File: config.mk
export PLATFORM = ihp-sg13g2
export DESIGN_NAME = cache_mem_bridge
export DESIGN_NICKNAME = d
export VERILOG_FILES = /design/src/rtl/cache_mem_bridge.sv
export SDC_FILE = /design/constraint.sdc
export NUM_CORES = 1
export LEC_CHECK = 0
export BUFFER_PORTS_ARGS = -buffer_cell sg13g2_buf_2
export CORE_MARGIN = 17
export CORE_UTILIZATION = 57
export DETAILED_ROUTE_END_ITERATION = 16
export PLACE_DENSITY = 0.95
export SKIP_LAST_GASP = 1
export SLEW_MARGIN = 20
export SYNTH_ARGS = -nofsm -noshare
export SYNTH_HDL_FRONTEND = slang
export SYNTH_SLANG_ARGS = --single-unit
File: constraint.sdc
create_clock -name clk -period 2.08 [get_ports clk]
set_clock_uncertainty 0.05 [all_clocks]
set_input_delay 0.208 -clock clk [delete_from_list [all_inputs] [get_ports clk]]
set_output_delay 0.208 -clock clk [all_outputs]
set_load 0.01 [all_outputs]
File: src/rtl/cache_mem_bridge.sv
// Bridges 128-bit cache line fills/write-backs onto a narrow BUS_W-wide memory bus.
// Define CACHE_BRIDGE_PERF_EN to add saturating fill, write-back and stall counters.
module cache_mem_bridge #(
   parameter int BUS_W = 32
) (
   input  logic              clk,
   input  logic              reset,
   input  logic              mem_req_valid,
   input  logic              mem_req_rw,
   input  logic [31:0]       mem_req_addr,
   input  logic [127:0]      mem_req_data,
   output logic              mem_resp_ready,
   output logic [127:0]      mem_resp_data,
   output logic              bus_req_valid,
   input  logic              bus_req_ready,
   output logic              bus_we,
   output logic [31:0]       bus_addr,
   output logic [BUS_W-1:0]  bus_wdata,
   input  logic              bus_rdata_valid,
   input  logic [BUS_W-1:0]  bus_rdata
`ifdef CACHE_BRIDGE_PERF_EN
   ,
   output logic [31:0]       perf_fills,
   output logic [31:0]       perf_wbacks,
   output logic [31:0]       perf_stall
`endif
);

   localparam int BEATS = 128 / BUS_W;
   localparam int CW    = $clog2(BEATS + 1);
   localparam int STEP  = BUS_W / 8;

   localparam logic [1:0] S_IDLE  = 2'd0;
   localparam logic [1:0] S_WRITE = 2'd1;
   localparam logic [1:0] S_READ  = 2'd2;
   localparam logic [1:0] S_RESP  = 2'd3;

   logic [1:0]       r_state;
   logic [27:0]      r_line;
   logic [127:0]     r_wline;
   logic [127:0]     r_rline;
   logic [CW-1:0]    r_ic;
   logic [CW-1:0]    r_rc;

   logic             w_capture;
   logic             w_issue;
   logic             w_accept;
   logic             w_ret;
   logic             w_last_wr;
   logic             w_last_rd;
   logic [3:0]       w_off;
   logic [BUS_W-1:0] w_wbeat;
   logic             w_unused;

   assign w_unused  = ^mem_req_addr[3:0];
   assign w_capture = mem_req_valid && ((r_state == S_IDLE) || (r_state == S_RESP));
   assign w_issue   = ((r_state == S_WRITE) || (r_state == S_READ)) && (r_ic != CW'(BEATS));
   assign w_accept  = w_issue && bus_req_ready;
   // A returning beat only counts while one is outstanding, so stray data after reset is dropped.
   assign w_ret     = (r_state == S_READ) && bus_rdata_valid && (r_rc != r_ic);
   assign w_last_wr = (r_state == S_WRITE) && w_accept && (r_ic == CW'(BEATS - 1));
   assign w_last_rd = w_ret && (r_rc == CW'(BEATS - 1));

   always_comb begin
      w_off   = 4'd0;
      w_wbeat = '0;
      for (int i = 0; i < BEATS; i++) begin
         if (r_ic == CW'(i)) begin
            w_off   = 4'(i * STEP);
            w_wbeat = r_wline[i*BUS_W +: BUS_W];
         end
      end
   end

   // Beat offset never carries into the line address bits.
   assign bus_req_valid  = w_issue;
   assign bus_we         = w_issue && (r_state == S_WRITE);
   assign bus_addr       = w_issue ? {r_line, w_off} : 32'd0;
   assign bus_wdata      = bus_we ? w_wbeat : '0;
   assign mem_resp_ready = (r_state == S_RESP);
   assign mem_resp_data  = r_rline;

   always_ff @(posedge clk or negedge reset) begin
      if (!reset) begin
         r_state <= S_IDLE;
         r_ic    <= '0;
         r_rc    <= '0;
         r_line  <= '0;
         r_wline <= '0;
      end else begin
         case (r_state)
            S_IDLE, S_RESP: begin
               if (w_capture) begin
                  r_state <= mem_req_rw ? S_WRITE : S_READ;
                  r_line  <= mem_req_addr[31:4];
                  r_wline <= mem_req_data;
                  r_ic    <= '0;
                  r_rc    <= '0;
               end else begin
                  r_state <= S_IDLE;
               end
            end
            S_WRITE: begin
               if (w_accept)  r_ic    <= r_ic + CW'(1);
               if (w_last_wr) r_state <= S_RESP;
            end
            S_READ: begin
               if (w_accept)  r_ic    <= r_ic + CW'(1);
               if (w_ret)     r_rc    <= r_rc + CW'(1);
               if (w_last_rd) r_state <= S_RESP;
            end
            default: r_state <= S_IDLE;
         endcase
      end
   end

   always_ff @(posedge clk or negedge reset) begin
      if (!reset) begin
         r_rline <= '0;
      end else if (w_ret) begin
         for (int i = 0; i < BEATS; i++) begin
            if (r_rc == CW'(i)) r_rline[i*BUS_W +: BUS_W] <= bus_rdata;
         end
      end
   end

`ifdef CACHE_BRIDGE_PERF_EN
   function automatic logic [31:0] sat_inc(input logic [31:0] v);
      return (v == 32'hFFFF_FFFF) ? v : v + 32'd1;
   endfunction

   logic [31:0] r_fills;
   logic [31:0] r_wbacks;
   logic [31:0] r_stall;

   always_ff @(posedge clk or negedge reset) begin
      if (!reset) begin
         r_fills  <= '0;
         r_wbacks <= '0;
         r_stall  <= '0;
      end else begin
         if (w_last_rd)                r_fills  <= sat_inc(r_fills);
         if (w_last_wr)                r_wbacks <= sat_inc(r_wbacks);
         if (w_issue && !bus_req_ready) r_stall <= sat_inc(r_stall);
      end
   end

   assign perf_fills  = r_fills;
   assign perf_wbacks = r_wbacks;
   assign perf_stall  = r_stall;
`endif

endmodule

Word-level counts from Yosys, hierarchy flattened. Index checks and enable logic that the tools add are counted. W data, S select, Z words.

Input bits: 198. RAM bits: 0. Latch bits: 0. Word-level logic and storage cells: 71. Output and inout port bits: 195. Memories kept: 0. Memory bits (read-only): 0. Register bits after elaboration: 292.

Multiply operators: 0. Bitwise operators: 0. Shift operators: 0. Equal/unequal tests: 16. Div/mod/pow operators: 0. $lt $le $gt $ge: 0. Multiplexer cells: 19. Reductions and logical operators: 25. Add/subtract/negate cells: 2.

Operators with widths (count): $mux W32 (6); $reduce_and A2 Y1 (7); $eq A3 B2 Y1 const B (4); $mux W3 (4); $pmux W3 S2 (2); $logic_and A1 B1 Y1 (9); $mux W2 (4); $mux W4 (2); $ne A2 B2 Y1 const B (4); $add A3 B1 Y3 const B (2); $eq A3 B1 Y1 const B (2); $logic_not A3 Y1 (2); $pmux W2 S3 (1); $eq A2 B2 Y1 const B (2); $reduce_or A2 Y1 (2); $ne A3 B3 Y1 (1); $ne A3 B3 Y1 const B (1); $reduce_and A3 Y1 (1); $eq A2 B1 Y1 const B (1); $logic_not A2 Y1 (1); $logic_or A1 B1 Y1 (2); $ne A2 B1 Y1 const B (1); $reduce_bool A2 Y1 (1).

Depth between registers and ports, before layout. Gate-level depths: netlist (run 1).

Depth in word-level cells: 8. Gate-level depth with buffers: 7.

Least setup slack after synthesis (run 1). OpenSTA, ideal clock, no wires.

Path kind: register to output. From: register r_state[0]. To: output bus_addr[12]. Arrival time: 0.891 ns. Cell stages (with the launch flop): 7. Path slack: 0.931 ns. Cell sequence: dfrbpq_1 -> buf_8 -> xnor2_1 -> a21oi_2 -> buf_2 -> buf_2 -> and2_1.

Word-level cells in the longest chain between the ends: 4. Elaborated cells between the ends (all ways): 5. Those cells by class: eq/ne (2); mux (1); reduce/logical (2).

Ends and longest elaborated chain: start, declared (RTL line 38) `logic [1:0] r_state;`; start signal, assigned (RTL line 94) `r_state <= mem_req_rw ? S_WRITE : S_READ;`; $eq A2 B1 Y1 or $eq A2 B2 Y1 (tied branches) (RTL line 57) `assign w_issue = ((r_state == S_WRITE) || (r_state == S_READ)) && (r_ic != CW'(BEATS));`; $logic_or A1 B1 Y1 (*) (RTL line 57); $logic_and A1 B1 Y1 (*) (RTL line 57); $mux W32 (*) (RTL line 78) `assign bus_addr = w_issue ? {r_line, w_off} : 32'd0;`; end, declared (RTL line 17) `output logic [31:0] bus_addr,`.

Every way passes the cells marked *; elsewhere a longest branch is shown, timed or not.

Worst setup path in the final report (run 1).
From: register r_ic[0]. To: output bus_addr[15].

Word-level cells in the longest chain between the ends: 3.

Ends and longest elaborated chain: start, declared (RTL line 42) `logic [CW-1:0] r_ic;`; start signal, assigned (RTL line 104) `if (w_accept) r_ic <= r_ic + CW'(1);`; start signal, assigned (RTL line 108) `if (w_accept) r_ic <= r_ic + CW'(1);`; $ne A3 B3 Y1 (RTL line 57); $logic_and A1 B1 Y1 (RTL line 57); $mux W32 (RTL line 78).

Every way passes these cells.

==> results of run 1 <==
==> synth_stat cells, types with 2 or more instances <==
master,instances
and2_1,33
xnor2_1,4
buf_4,8
nor3_1,2
nand2b_1,2
inv_1,4
nand2_1,6
nor2b_1,6
buf_8,11
a22oi_1,33
buf_2,11
o21ai_1,6
dfrbpq_1,292
mux2_1,345
mux4_1,3
buf_1,18
a21oi_1,2
nand4_1,2
nor2_1,37
nand3_1,5
buf_16,17
==> metal layers <==
layer,vias to the layer above,routed length (um),track usage (%)
Metal3,223,22400,18.1
Metal5,-,0,0
Metal2,4240,29300,31.3
Metal1,4307,-,-
Metal4,0,1900,0.666
==> worst reg2reg max path, delay by kind of cell, from the launching register on <==
kind	cells	stage delay [ns]
buf+inv	2	0.43
simple gates	1	0.36
mux	1	0.19
xor+xnor	1	0.29
flops	1	0.22
==> sequential cells by signal (all words and copies together) (netlist names) <==
register       flops
mem_resp_data    128
r_wline          128
r_ic               3
r_line            28
r_state            2
r_rc               3
==> worst paths after layout <==
| kind | startpoint | slack (ns) | cells past startpoint | endpoint |
|---|---|---|---|---|
| worst max-delay path | r_ic[0] | 0.17 | 7 | bus_addr[15] |
| worst min-delay path | mem_req_addr[30] | 0.05 | 2 | r_line[26] |
| worst max register to register | r_state[0] | 0.40 | 5 | r_wline[51] |
| worst min register to register | mem_resp_data[103] | 0.26 | 1 | mem_resp_data[103] |
| max in group asynchronous | reset | 1.10 | 4 | r_wline[27] |
| min in group asynchronous | reset | 0.26 | 2 | r_wline[47] |
==> per-stage QoR <==
stage               instance area (um2)  utilization (%)  hold WS [ns]  instances  setup slack, ns
floorplan                         23500                -         0.248        858            0.931
global placement                  26700             65.7         0.258       1318            0.402
detailed placement                26700             65.7         0.259       1318            0.369
CTS                               28700             70.7        0.0228       1368           0.0183
global route                      28700             70.8       0.00881       1368           0.0217
finish                            28700             70.8        0.0507       1368            0.167
==> power by group <==
| part | switching (mW) | internal, mW |
|---|---|---|
| logic | 3.06 | 3.95 |
| clock network | 1.61 | 3.11 |
| registers | 1.04 | 11.3 |
==> logic make-up after synthesis <==
logic type      after synthesis
mux                         348
other cells                   1
simple gates                 99
flops                       292
buf+inv                      69
compound gates               43
xor+xnor                      5
==> final cells by class <==
cell class / count / area [um2]
Inverter: 4 / 21.8
Tie cell: 2 / 14.5
Clock inverter: 1 / 10.9
Timing Repair Buffer: 525 / 4580
Clock buffer: 49 / 2030
Sequential cell: 292 / 14300
Multi-Input combinational cell: 495 / 7760
Fill cell: 1558 / 11900
==> results.tsv, run 1 <==
stage	metric	value	unit
clock_tree	cts_resized	0	
clock_tree	numCtsBuffers	46	
power_and_ir_drop	total_power	24.1	mW
final_layout	layout_common_cells	405 x buf_2, 345 x mux2_1, 292 x dfrbpq_1	
clock_tree	cts-root-buf	buf_8	
critical_path	cp-start-kind	flop	
critical_path	crit_required	1.82	ns
timing	setup_violations	0	
outcome	outcome	complete, no violations	
timing	fin_tns_setup	0	ns
yosys	synth_compound_area_share	1.95	%
global_route	first_global_vias	9393	
clock_tree	path_clk_slew	0.03	ns
die	taps	0	
critical_path	crit_chain	buf_1, nor2_1, a21oi_2, buf_1, buf_1, and2_1, buf_2	
routing	viasPerCell	6.41	
critical_path	crit_path_frequent_cell	buf_1	
die	dieArea	56100	um2
routing	ant_nets	0	
die	die_x	237	um
placed_design	dp_hpwl	40900	um
critical_path	crit_arrival	1.65	ns
routing	drt-wirelength-per-cell	39.2	um
timing	rsz0062_at_grt	false	
placed_design	place.gp.congestion	0.611	
yosys	synth_area_leaders	dfrbpq_1 61%, mux2_1 27%, buf_16 3.3%	
yosys	ys_ff_latch	292	
clock_tree	ctsHoldBuffers	0	
timing	fmax	523	MHz
critical_path	cp-end-kind	output port	
critical_path	crit_fanout	8	
yosys	post-synth-top-area-cell	dfrbpq_1	
die	io_pins	393	
final_layout	layout_commonest_cell	buf_2	
clock_tree	clock_latency	0.30	ns
timing	period_share	91.9	%
critical_path	slowest_stage	a21oi_2	
yosys	muxShareOfSynthArea	27.2	%
critical_path	criticalPathCategory	reg -> out	
routing	vias	8770	
routing	dr.pass1.iters	5	
power_and_ir_drop	cellLeakagePower	1020	nW
clock_tree	htree_levels	3	
yosys	synth_warnings	1	
hold_path	hold_path.class	in -> reg	
placed_design	io_buffers	386	
die	rows	53	
yosys	synth.distinct_cells	31	
global_route	track_usage	12.2	%
timing	post-route-min-period	1.91	ns
yosys	synth_top_cell_area_share	61.0	%
timing	hold_viol	0	
clock_tree	cts_tree	built	
timing	maxSlewViolCount	0	
critical_path	critPathTopFamily	buffers and inverters	
die	core-area	40600	um2
timing	worstMarginPinSlew	0.569	ns
yosys	netlist_instances	857	
global_route	grt_max_degree	9	
final_layout	diodes	0	
timing	drv_fanout	0	
routing	route.detailed.drc	0	
clock_tree	cts.sinks	292	
yosys	ys.flop_type	dfrbpq_1	
yosys	seq_area_frac_synth	61.0	%
final_layout	area_growth	22.4	%
critical_path	slowest_delay	0.24	ns
yosys	avgSynthCellArea	27.4	um2
final_layout	finalNetCount	1564	
run	drv_cap	0	
die	start_util	57.8	%
global_route	grt-ovfl-total	0	
clock_tree	postCtsSetupRepairBufs	0	
final_layout	drive_gt1_share	33.8	%
die	fp.dieH	237	um
global_route	grt_antenna_before_repair	0	
timing	max-slew-margin-rel	77.3	%
clock_tree	cts.path.max_buffers	3	
yosys	synth_xor_area_share	0.309	%
power_and_ir_drop	powerDensity	838	nW/um2
routing	drt_iter0_drc	540	
critical_path	path_buf_inv	4	
routing	drt_wl_total	53600	um
yosys	synth-simple-area-share	3.60	%
yosys	synth_comb_area_leader	multiplexers	
yosys	synth_area	23500	um2
power_and_ir_drop	vdd_drop_max	0.00963	V
global_route	grt_pass1_wl	77700	um
Note: power is estimated with default switching activity, not from simulation.
==> inputs of run 2 (changes only) <==
Settings changed: CORE_UTILIZATION 57 to 53, PLACE_DENSITY 0.95 to 0.83, REMOVE_ABC_BUFFERS set to 1.
Clock period 2.08 ns to 2 ns, I/O delays scaled along.
==> run 2 against run 1 <==
Final area up 0.22%; wire length down 7.4%; die area is 6.4% higher.
==> results.tsv, run 2 (synthesis results as in run 1) <==
stage	metric	value	unit	change
final_layout	nFillCells	1887		+21%
die	core-area	43600	um2	+7.5%
final_layout	final_util	66.0	%	-4.8 points
die	taps	0		unchanged
timing	fin_tns_setup	0	ns	unchanged
global_route	grt_pass1_wl	72500	um	-6.6%
final_layout	drive_gt1_share	32.8	%	-1.0 points
critical_path	criticalPathCategory	reg -> out		
final_layout	area_growth	22.7	%	
final_layout	finalNonFillerCells	1379		+0.80%
placed_design	dp_hpwl	40000	um	-2.1%
power_and_ir_drop	cellLeakagePower	1190	nW	+16%
critical_path	r2r_slack	0.46	ns	+0.06 ns
placed_design	placedCellCount	1329		+0.83%
run	drv_cap	0		unchanged
clock_tree	postCtsSetupRepairBufs	0		unchanged
outcome	outcome	complete, no violations		
routing	drt-wirelength-per-cell	36.0	um	-8.1%
global_route	first_global_vias	9288		-1.1%
timing	hold_viol	0		unchanged
critical_path	crit_chain	buf_1, buf_1, buf_1, mux2_1, a22oi_1, nor2_1, buf_2		
critical_path	slowest_stage	buf_1		
timing	rsz0062_at_grt	false		
routing	vias	8306		-5.3%
timing	post-route-min-period	1.85	ns	
critical_path	cp-end-kind	output port		
routing	route.detailed.drc	0		unchanged
clock_tree	cts-root-buf	buf_8		
placed_design	pre_cts_ws	0.420	ns	+0.0515 ns
routing	drt_wl_total	49600	um	-7.4%
routing	drt_iter0_drc	327		-39%
routing	viasPerCell	6.02		-6.0%
clock_tree	cts_tree	built		
placed_design	place.gp.congestion	0.629		+2.9%
timing	period_share	92.4	%	
die	fp.dieH	244	um	+3.2%
critical_path	cp-start-kind	flop		
clock_tree	cts.sinks	292		unchanged
timing	worst_slack	0.151	ns	-0.0162 ns
timing	hold_ws	0.0398	ns	-0.0109 ns
critical_path	slowest_delay	0.23	ns	about the same
placed_design	io_buffers	386		unchanged
critical_path	crit_required	1.75	ns	-0.07 ns
clock_tree	htree_levels	3		unchanged
global_route	track_usage	10.6	%	-1.5 points
timing	maxSlewViolCount	0		unchanged
die	start_util	53.8	%	-4.0 points
power_and_ir_drop	vdd_drop_max	0.0111	V	+15%
clock_tree	path_clk_slew	0.02	ns	about the same
clock_tree	clock_latency	0.30	ns	about the same
critical_path	crit_fanout	8		unchanged
timing	worstMarginPinSlew	0.329	ns	-0.240 ns
clock_tree	numCtsBuffers	46		unchanged
routing	dr.pass1.iters	4		-1
timing	setup_violations	0		unchanged
timing	max-slew-margin-rel	86.9	%	+9.6 points
global_route	grt_max_degree	9		unchanged
final_layout	finalNetCount	1575		+0.70%
global_route	grt-ovfl-total	0		unchanged
routing	ant_nets	0		unchanged
die	dieArea	59700	um2	+6.4%
critical_path	crit_arrival	1.60	ns	-0.05 ns
global_route	grt_antenna_before_repair	0		unchanged
clock_tree	ctsHoldBuffers	0		unchanged
clock_tree	cts_resized	0		unchanged
power_and_ir_drop	powerDensity	864	nW/um2	+3.0%
hold_path	hold_path.class	in -> reg		
timing	drv_fanout	0		unchanged
critical_path	critPathTopFamily	buffers and inverters		
clock_tree	cts.path.max_buffers	3		unchanged
final_layout	diodes	0		unchanged
timing	fmax	541	MHz	
die	io_pins	393		unchanged
critical_path	crit_path_frequent_cell	buf_1		
die	die_x	244	um	+3.2%
final_layout	layout_commonest_cell	buf_2		
final_layout	layout_common_cells	397 x buf_2, 345 x mux2_1, 292 x dfrbpq_1		
critical_path	path_buf_inv	4		unchanged
die	rows	55		+3.8%
run 2: stage by stage:
step / power (mW) / area, um2
3_5_place_dp: 20.0 / 26700
6_report: 24.9 / 28800
4_1_cts: 25.0 / 28800
2_1_floorplan: 17.4 / 22100
3_3_place_gp: 19.8 / 26700
5_1_grt: 25.9 / 28800
run 2: report_power, final:
group | internal, mW | switching (mW)
Combinational | 4.15 | 3.02
Sequential | 11.8 | 1.05
Clock | 3.23 | 1.67
run 2: cell type report:
cell class | count | area [um2] | share of cell area (%)
Tie cell | 2 | 14.5 | 0.0504
Inverter | 4 | 21.8 | 0.0756
Clock inverter | 1 | 10.9 | 0.0378
Sequential cell | 292 | 14300 | 49.7
Clock buffer | 49 | 2030 | 7.04
Multi-Input combinational cell | 495 | 7750 | 26.9
Timing Repair Buffer | 536 | 4650 | 16.2
run 2: worst paths after layout:
| check | startpoint | end | cells after the start |
|---|---|---|---|
| hold / removal | mem_req_data[16] | r_wline[16] | 2 |
| min in group asynchronous | reset | r_wline[62] | 3 |
| setup / recovery | r_ic[1] | bus_wdata[24] | 7 |
| max in group asynchronous | reset | r_wline[115] | 5 |
| setup reg to reg | r_state[0] | r_wline[57] | 7 |
| hold reg to reg | r_wline[58] | r_wline[58] | 1 |
run 2: metal layers:
layer   wire [um]  track usage, %
Metal2      24200            23.8
Metal3      25100            19.1
Metal4        359               0
Metal5          0               0
==> inputs of run 3 (changes only) <==
Settings changed: PLACE_DENSITY 0.83 to 0.82.
==> run 3 against run 2 <==
Sequential share of layout area rose by 0.081 points; global-route usage fell by 0.13 points; sequential cell count stayed put; fmax up 0.59%; utilization down 0.11 points; wire length is 1.7% lower; clock-buffer cell count unchanged; sequential power is essentially flat; critical path type unchanged; critical endpoint is now bus_wdata[13]; largest cell class unchanged; largest power group unchanged.
==> results.tsv, run 3 (synthesis results as in run 1) <==
stage	metric	value	unit	change
clock_tree	cts-root-buf	buf_8		
placed_design	io_buffers	386		unchanged
timing	fmax	544	MHz	+0.59%
timing	hold_ws	0.0408	ns	+0.000970 ns
placed_design	pre_cts_ws	0.431	ns	+0.0108 ns
critical_path	path_buf_inv	3		-1
timing	max-slew-margin-rel	85.5	%	-1.4 points
hold_path	hold_path.class	in -> reg		
die	taps	0		unchanged
final_layout	finalNetCount	1565		-0.63%
critical_path	cp-start-kind	flop		
final_layout	layout_common_cells	396 x buf_2, 345 x mux2_1, 292 x dfrbpq_1		
power_and_ir_drop	total_power	24.8	mW	-0.17%
timing	setup_violations	0		unchanged
routing	viasPerCell	5.95		-1.2%
power_and_ir_drop	powerDensity	864	nW/um2	about the same
critical_path	crit_path_frequent_cell	buf_1		
critical_path	cp-end-kind	output port		
routing	vias	8150		-1.9%
die	core-area	43600	um2	unchanged
placed_design	place_area	26700	um2	-0.17%
clock_tree	ctsHoldBuffers	0		unchanged
die	rows	55		unchanged
global_route	grt_max_degree	9		unchanged
final_layout	area_growth	22.5	%	
clock_tree	cts.path.max_buffers	3		unchanged
clock_tree	clock_latency	0.30	ns	about the same
timing	maxSlewViolCount	0		unchanged
critical_path	slowest_stage	buf_1		
run	drv_cap	0		unchanged
timing	hold_viol	0		unchanged
die	die_x	244	um	unchanged
routing	drt-wirelength-per-cell	35.6	um	-0.98%
clock_tree	cts_tree	built		
clock_tree	path_clk_slew	0.03	ns	about the same
routing	route.detailed.drc	0		unchanged
timing	period_share	91.9	%	-0.54 points
final_layout	drive_gt1_share	33.2	%	+0.31 points
clock_tree	cts.sinks	292		unchanged
global_route	first_global_vias	9043		-2.6%
placed_design	place.gp.congestion	0.621		-1.3%
critical_path	criticalPathCategory	reg -> out		
clock_tree	htree_levels	3		unchanged
routing	ant_nets	0		unchanged
clock_tree	numCtsBuffers	46		unchanged
timing	worstMarginPinSlew	0.365	ns	+0.0353 ns
timing	drv_fanout	0		unchanged
clock_tree	cts_resized	0		unchanged
timing	post-route-min-period	1.84	ns	-0.0108 ns
power_and_ir_drop	vdd_drop_max	0.00773	V	-30%
critical_path	slowest_delay	0.29	ns	+0.06 ns
global_route	grt_pass1_wl	71400	um	-1.5%
global_route	grt-ovfl-total	0		unchanged
timing	rsz0062_at_grt	false		
global_route	track_usage	10.5	%	-0.13 points
routing	dr.pass1.iters	4		unchanged
placed_design	dp_hpwl	39600	um	-1.1%
final_layout	postLayoutCellArea	28700	um2	-0.16%
global_route	grt_antenna_before_repair	0		unchanged
critical_path	crit_required	1.75	ns	about the same
critical_path	critPathTopFamily	buffers and inverters		
outcome	outcome	complete, no violations		
die	start_util	53.8	%	unchanged
critical_path	crit_chain	buf_1, buf_1, mux2_1, a22oi_1, nor2_1, buf_2		
critical_path	crit_fanout	8		unchanged
final_layout	final_util	65.9	%	-0.11 points
final_layout	layout_commonest_cell	buf_2		
die	dieArea	59700	um2	unchanged
die	fp.dieH	244	um	unchanged
power_and_ir_drop	cellLeakagePower	1180	nW	-0.19%
critical_path	crit_arrival	1.59	ns	about the same
routing	drt_iter0_drc	426		+30%
routing	drt_wl_total	48800	um	-1.7%
final_layout	diodes	0		unchanged
die	io_pins	393		unchanged
timing	worst_slack	0.162	ns	+0.0108 ns
clock_tree	postCtsSetupRepairBufs	0		unchanged
[run 3: cell count changes in the layout (fill, tap and decap cells not counted), sizes merged]
cell	delta
buf	-10
[run 3: worst paths after layout]
| path | startpoint | endpoint | slack (ns) | cells after the start |
|---|---|---|---|---|
| max | r_ic[1] | bus_wdata[13] | 0.16 | 6 |
| min | mem_req_data[74] | r_wline[74] | 0.04 | 2 |
| max reg2reg | r_state[1] | r_wline[75] | 0.42 | 6 |
| min reg2reg | mem_resp_data[36] | mem_resp_data[36] | 0.26 | 1 |
| max in group asynchronous | reset | r_wline[104] | 1.10 | 4 |
| min in group asynchronous | reset | r_line[3] | 0.26 | 2 |
[run 3: report_power, final]
group	total (mW)	switching, mW	internal (mW)
clock	4.90	1.67	3.23
combinational	7.14	2.99	4.16
sequential	12.8	1.02	11.8
total	24.8	5.68	19.1
[run 3: metal layers]
metal	global-route usage, %	wire [um]	vias to the layer above
Metal5	0	0	-
Metal2	24.2	24400	3755
Metal4	0	318	0
Metal3	18.4	24100	68
Metal1	-	-	4327
[run 3: stage by stage]
stage               cells  TNS (ns)
finish               1369         0
CTS                  1369         0
global route         1369         0
global placement     1319         0
floorplan             793   -541.04
detailed placement   1319         0
[run 3: layout make-up]
class                      instances  area [um2]
timing repair buffer             526        4610
tie                                2        14.5
inverter                           4        21.8
fill                            1906       14900
clock buffer                      49        2030
clock inverter                     1        10.9
multi-input combinational        495        7750
sequential                       292       14300
